--- config.mk ---
export PLATFORM = ihp-sg13g2
export DESIGN_NAME = jk_cmd_arbiter
export DESIGN_NICKNAME = d
export VERILOG_FILES = /design/src/rtl/jk_cmd_arbiter.sv
export SDC_FILE = /design/constraint.sdc
export NUM_CORES = 1
export LEC_CHECK = 0
export BUFFER_PORTS_ARGS = -buffer_cell sg13g2_buf_2
export CORE_AREA = 18 18 81 84
export CTS_CLUSTER_DIAMETER = 80
export DETAILED_ROUTE_END_ITERATION = 8
export DIE_AREA = 0 0 99 102
export GPL_ROUTABILITY_DRIVEN = 0
export PLACE_DENSITY = 0.69
export SYNTH_ARGS = -nofsm -noshare
export SYNTH_HDL_FRONTEND = slang
export SYNTH_SLANG_ARGS = --single-unit
--- constraint.sdc ---
create_clock -name CLK -period 1 [get_ports CLK]
set_input_delay 0.2 -clock CLK [delete_from_list [all_inputs] [get_ports CLK]]
set_output_delay 0.2 -clock CLK [all_outputs]
set_load 0.02 [all_outputs]
--- src/rtl/jk_cmd_arbiter.sv ---
// Round-robin arbiter that sequences hold/clear/set/toggle commands from two
// requesters onto a shared bank of JK flip-flops, one command per three cycles.
module jk_cmd_arbiter #(
  parameter int N    = 4,
  parameter int IDXW = 2
) (
  input  logic            CLK,
  input  logic            RESET,
  input  logic            REQ0,
  input  logic [1:0]      OP0,
  input  logic [IDXW-1:0] IDX0,
  input  logic            REQ1,
  input  logic [1:0]      OP1,
  input  logic [IDXW-1:0] IDX1,
  output logic            ACK0,
  output logic            ACK1,
  output logic [N-1:0]    EN,
  output logic [N-1:0]    J,
  output logic [N-1:0]    K,
  output logic [N-1:0]    Q,
  output logic            BUSY
);

  typedef enum logic [1:0] {
    IDLE  = 2'd0,
    APPLY = 2'd1,
    DONE  = 2'd2
  } state_t;

  state_t         state_reg, state_next;
  logic           sel_reg, sel_next;
  logic           last_reg, last_next;
  logic [N-1:0]   q_reg, q_next;
  logic [N-1:0]   en_reg, en_next;
  logic [N-1:0]   j_reg, j_next;
  logic [N-1:0]   k_reg, k_next;
  logic           ack0_reg, ack0_next;
  logic           ack1_reg, ack1_next;
  logic           busy_reg, busy_next;

  logic            win;
  logic [1:0]      op_win;
  logic [IDXW-1:0] idx_win;
  logic [N-1:0]    onehot_win;

  // Ties go to the requester that was not served last.
  assign win     = (REQ0 && REQ1) ? ~last_reg : REQ1;
  assign op_win  = win ? OP1 : OP0;
  assign idx_win = win ? IDX1 : IDX0;

  // Indices at or beyond N decode to an all-zero enable.
  for (genvar gi = 0; gi < N; gi++) begin : g_dec
    assign onehot_win[gi] = (idx_win == IDXW'(gi));
  end

  always_ff @(posedge CLK or negedge RESET) begin
    if (!RESET) begin
      state_reg <= IDLE;
      sel_reg   <= 1'b0;
      last_reg  <= 1'b1;
      q_reg     <= '0;
      en_reg    <= '0;
      j_reg     <= '0;
      k_reg     <= '0;
      ack0_reg  <= 1'b0;
      ack1_reg  <= 1'b0;
      busy_reg  <= 1'b0;
    end else begin
      state_reg <= state_next;
      sel_reg   <= sel_next;
      last_reg  <= last_next;
      q_reg     <= q_next;
      en_reg    <= en_next;
      j_reg     <= j_next;
      k_reg     <= k_next;
      ack0_reg  <= ack0_next;
      ack1_reg  <= ack1_next;
      busy_reg  <= busy_next;
    end
  end

  always_comb begin
    state_next = state_reg;
    sel_next   = sel_reg;
    last_next  = last_reg;
    q_next     = q_reg;
    en_next    = '0;
    j_next     = '0;
    k_next     = '0;
    ack0_next  = 1'b0;
    ack1_next  = 1'b0;
    busy_next  = 1'b0;
    unique case (state_reg)
      IDLE: begin
        if (REQ0 || REQ1) begin
          // The registered strobes double as the latched opcode and index.
          sel_next   = win;
          en_next    = onehot_win;
          j_next     = op_win[1] ? onehot_win : '0;
          k_next     = op_win[0] ? onehot_win : '0;
          busy_next  = 1'b1;
          state_next = APPLY;
        end
      end
      APPLY: begin
        q_next     = (q_reg & ~en_reg) |
                     (en_reg & ((j_reg & ~q_reg) | (~k_reg & q_reg)));
        ack0_next  = ~sel_reg;
        ack1_next  = sel_reg;
        busy_next  = 1'b1;
        state_next = DONE;
      end
      DONE: begin
        last_next  = sel_reg;
        state_next = IDLE;
      end
      default: state_next = IDLE;
    endcase
  end

  assign ACK0 = ack0_reg;
  assign ACK1 = ack1_reg;
  assign EN   = en_reg;
  assign J    = j_reg;
  assign K    = k_reg;
  assign Q    = q_reg;
  assign BUSY = busy_reg;

endmodule

==> results.toml <==
[synth]
synthCells = 95
ys_seq_area_frac = 0.636
synth_seq_cells = 23
synth_top_cells_by_area = "dfrbpq_1, nand3_1, nand2_1"
synth_cell_type_count = 16
syn_nets = 107
yosysTopAreaCell = "dfrbpq_1"
synth_area_per_cell_um2 = 18.6
syn-cell-area_mm2 = 0.00177
synth_warnings = 1
yosysTopAreaCellShare = 0.636

[drt]
drc = 0
dr_total_vias = 791
top_layer = "Metal4"
drt_pre_antenna_iters = 4
dr_wl_metal4_um = 62
via_per_inst = 5.86
dr.first_iter.drc_count = 51
wl_um = 3120
wl_per_cell_um = 23.1
wl_metal3_um = 1350
ant_nets = 0
metal2_length_um = 1710

[cts]
cts_tree = "done"
root_buffer = "buf_2"
cts_buffers = 5
clk_pin_slew_ns = 0.06
cts_max_level = 2
clock_latency_ns = 0.19
clockBufferDepth = 2
clock_sinks = 23
cts_hold_buffers = 0

[finish]
mostFrequentLayoutCells = "buf_2, dfrbpq_1, nand3_1"
final_layout_size_suffix_gt1_frac = 0.267
fillers = 227
nets = 148
final_common_cell = "buf_2"
layout.cell_area.non_filler_mm2 = 0.00211
n_antenna_cell = 0
syn_to_final_growth_pct = 19.4
finalNonFillerCells = 135

[placement]
place_inst = 128
dp_hpwl_um = 2540
placed_cell_area_mm2 = 0.00206
port_buffers = 30

[critical_path]
cp.arrival_ns = 1.00
regToRegEndpoint = "J[1]$_DFF_PN0_"
required_ns = 1.08
r2r_start = "state_reg[1]$_DFFE_PN0P_"
cpPeakStageDelay_ns = 0.22
crit_type = "register to register"
crit_slowest_cell = "dfrbpq_1"
end_kind = "register"
r2r_cells = 4
path_max_fanout = 5
r2r_slack_ns = 0.08
setup.worst_path.start = "state_reg[1]$_DFFE_PN0P_"
path_cells = "nor2_2 -> nand4_1 -> o21ai_1 -> and2_1"
crit_path_start_kind = "register"

[floorplanning]
num_rows = 17
die_area_mm2 = 0.0101
die_x_um = 99
ios = 31
start_util = 0.442
n_tap_cell = 0
coreArea_mm2 = 0.00401
die_y_um = 102

[outcome]
status = "finished, final reports clean"

[timing]
finalClockSkew_ns = 0.00377
drv_fanout = 0
fmax_ghz = 1.09
finalSetupViolCount = 0
slew_headroom = 0.913
period_share = 0.918
final_hold_viol_count = 0
worstMarginPinSlew_ns = 0.218
period_needed_ns = 0.918
tns_ns = 0
slew_violations = 0

[global_route]
grt_max_degree = 9
antenna_found_initial = 0
track_usage = 0.0462
grt_pass1_vias = 812
grt_first_pass_wirelength_um = 5070
overflow = 0

[hold_path]
hold_end = "K[2]$_DFF_PN0_"
hp-start = "OP0[0]"
hold_path_class = "input port to register"
worstHoldPathCells = 3

[power_and_ir_drop]
p_per_area_mw_per_mm2 = 1140
power.total_w = 0.00242
p_leak_nw = 128
vdd_drop_max_v = 0.00803

[job]
maxCapViolCount = 0
how the worst max path moves through the flow:
| stage | to | slack [ns] | cells after the start |
|---|---|---|---|
| after floorplan | J[1]$_DFF_PN0_ | 0.20 | 5 |
| after global placement | K[1]$_DFF_PN0_ | 0.1 | 5 |
| after detailed placement | K[1]$_DFF_PN0_ | 0.08 | 5 |
| after CTS | J[1]$_DFF_PN0_ | 0.07 | 4 |
| after global routing | K[1]$_DFF_PN0_ | -0.01 | 4 |
| final | J[1]$_DFF_PN0_ | 0.08 | 4 |
area by class of cell:
cell class	instances	area (um2)	share of cell area
sequential	23	1130	0.533
clock inverter	1	5.44	0.00258
inverter	4	21.8	0.0103
timing repair buffer	36	316	0.149
clock buffer	5	45.4	0.0215
multi-input combinational	66	599	0.283
critical path: cells and delay by family, from the launching register on:
kind            cells  cell delay (ns)
compound gates      1             0.20
flops               1             0.22
simple gates        3             0.39
synth_stat cells:
library cell,count
nand3_1,16
dfrbpq_1,23
nor2_1,2
nor2_2,1
a22oi_1,1
a21oi_1,6
nand2_1,13
nand2b_1,3
mux2_1,2
buf_4,1
inv_1,4
and2_1,7
o21ai_1,9
nor2b_1,3
buf_2,1
nand4_1,3
what timing repair did:
item,CTS,global route
endpoints found under the setup margin,0,3
setup buffers,0,1
resized for setup,0,0
through the flow:
| stage | hold slack (ns) | setup slack, ns | util |
|---|---|---|---|
| floorplan | 0.257 | 0.203 | - |
| global placement | 0.277 | 0.0993 | 0.513 |
| detailed placement | 0.281 | 0.0753 | 0.513 |
| CTS | 0.198 | 0.0710 | 0.525 |
| global route | 0.184 | -0.0130 | 0.527 |
| finish | 0.209 | 0.0822 | 0.527 |
power breakdown:
group / switching [W] / internal, W / total, W
clock: 0.000172 / 0.000103 / 0.000275
combinational: 0.000320 / 0.000198 / 0.000518
sequential: 0.0000829 / 0.00154 / 0.00162
metal layers:
metal / GRT usage / vias up
Metal3: 0.0647 / 15
Metal5: 0 / -
Metal4: 0 / 0
Metal2: 0.126 / 352
Metal1: - / 424
cell families (layout without fill, tap and decap cells):
logic type	Yosys count	in the layout	synth area share
DFF	23	23	0.636
muxes	2	2	0.0205
AOI/OAI and AO/OA	16	16	0.0830
buffers and inverters	6	46	0.0256
and+or+nand+nor	48	48	0.235
(Power assumes the default switching activity.)
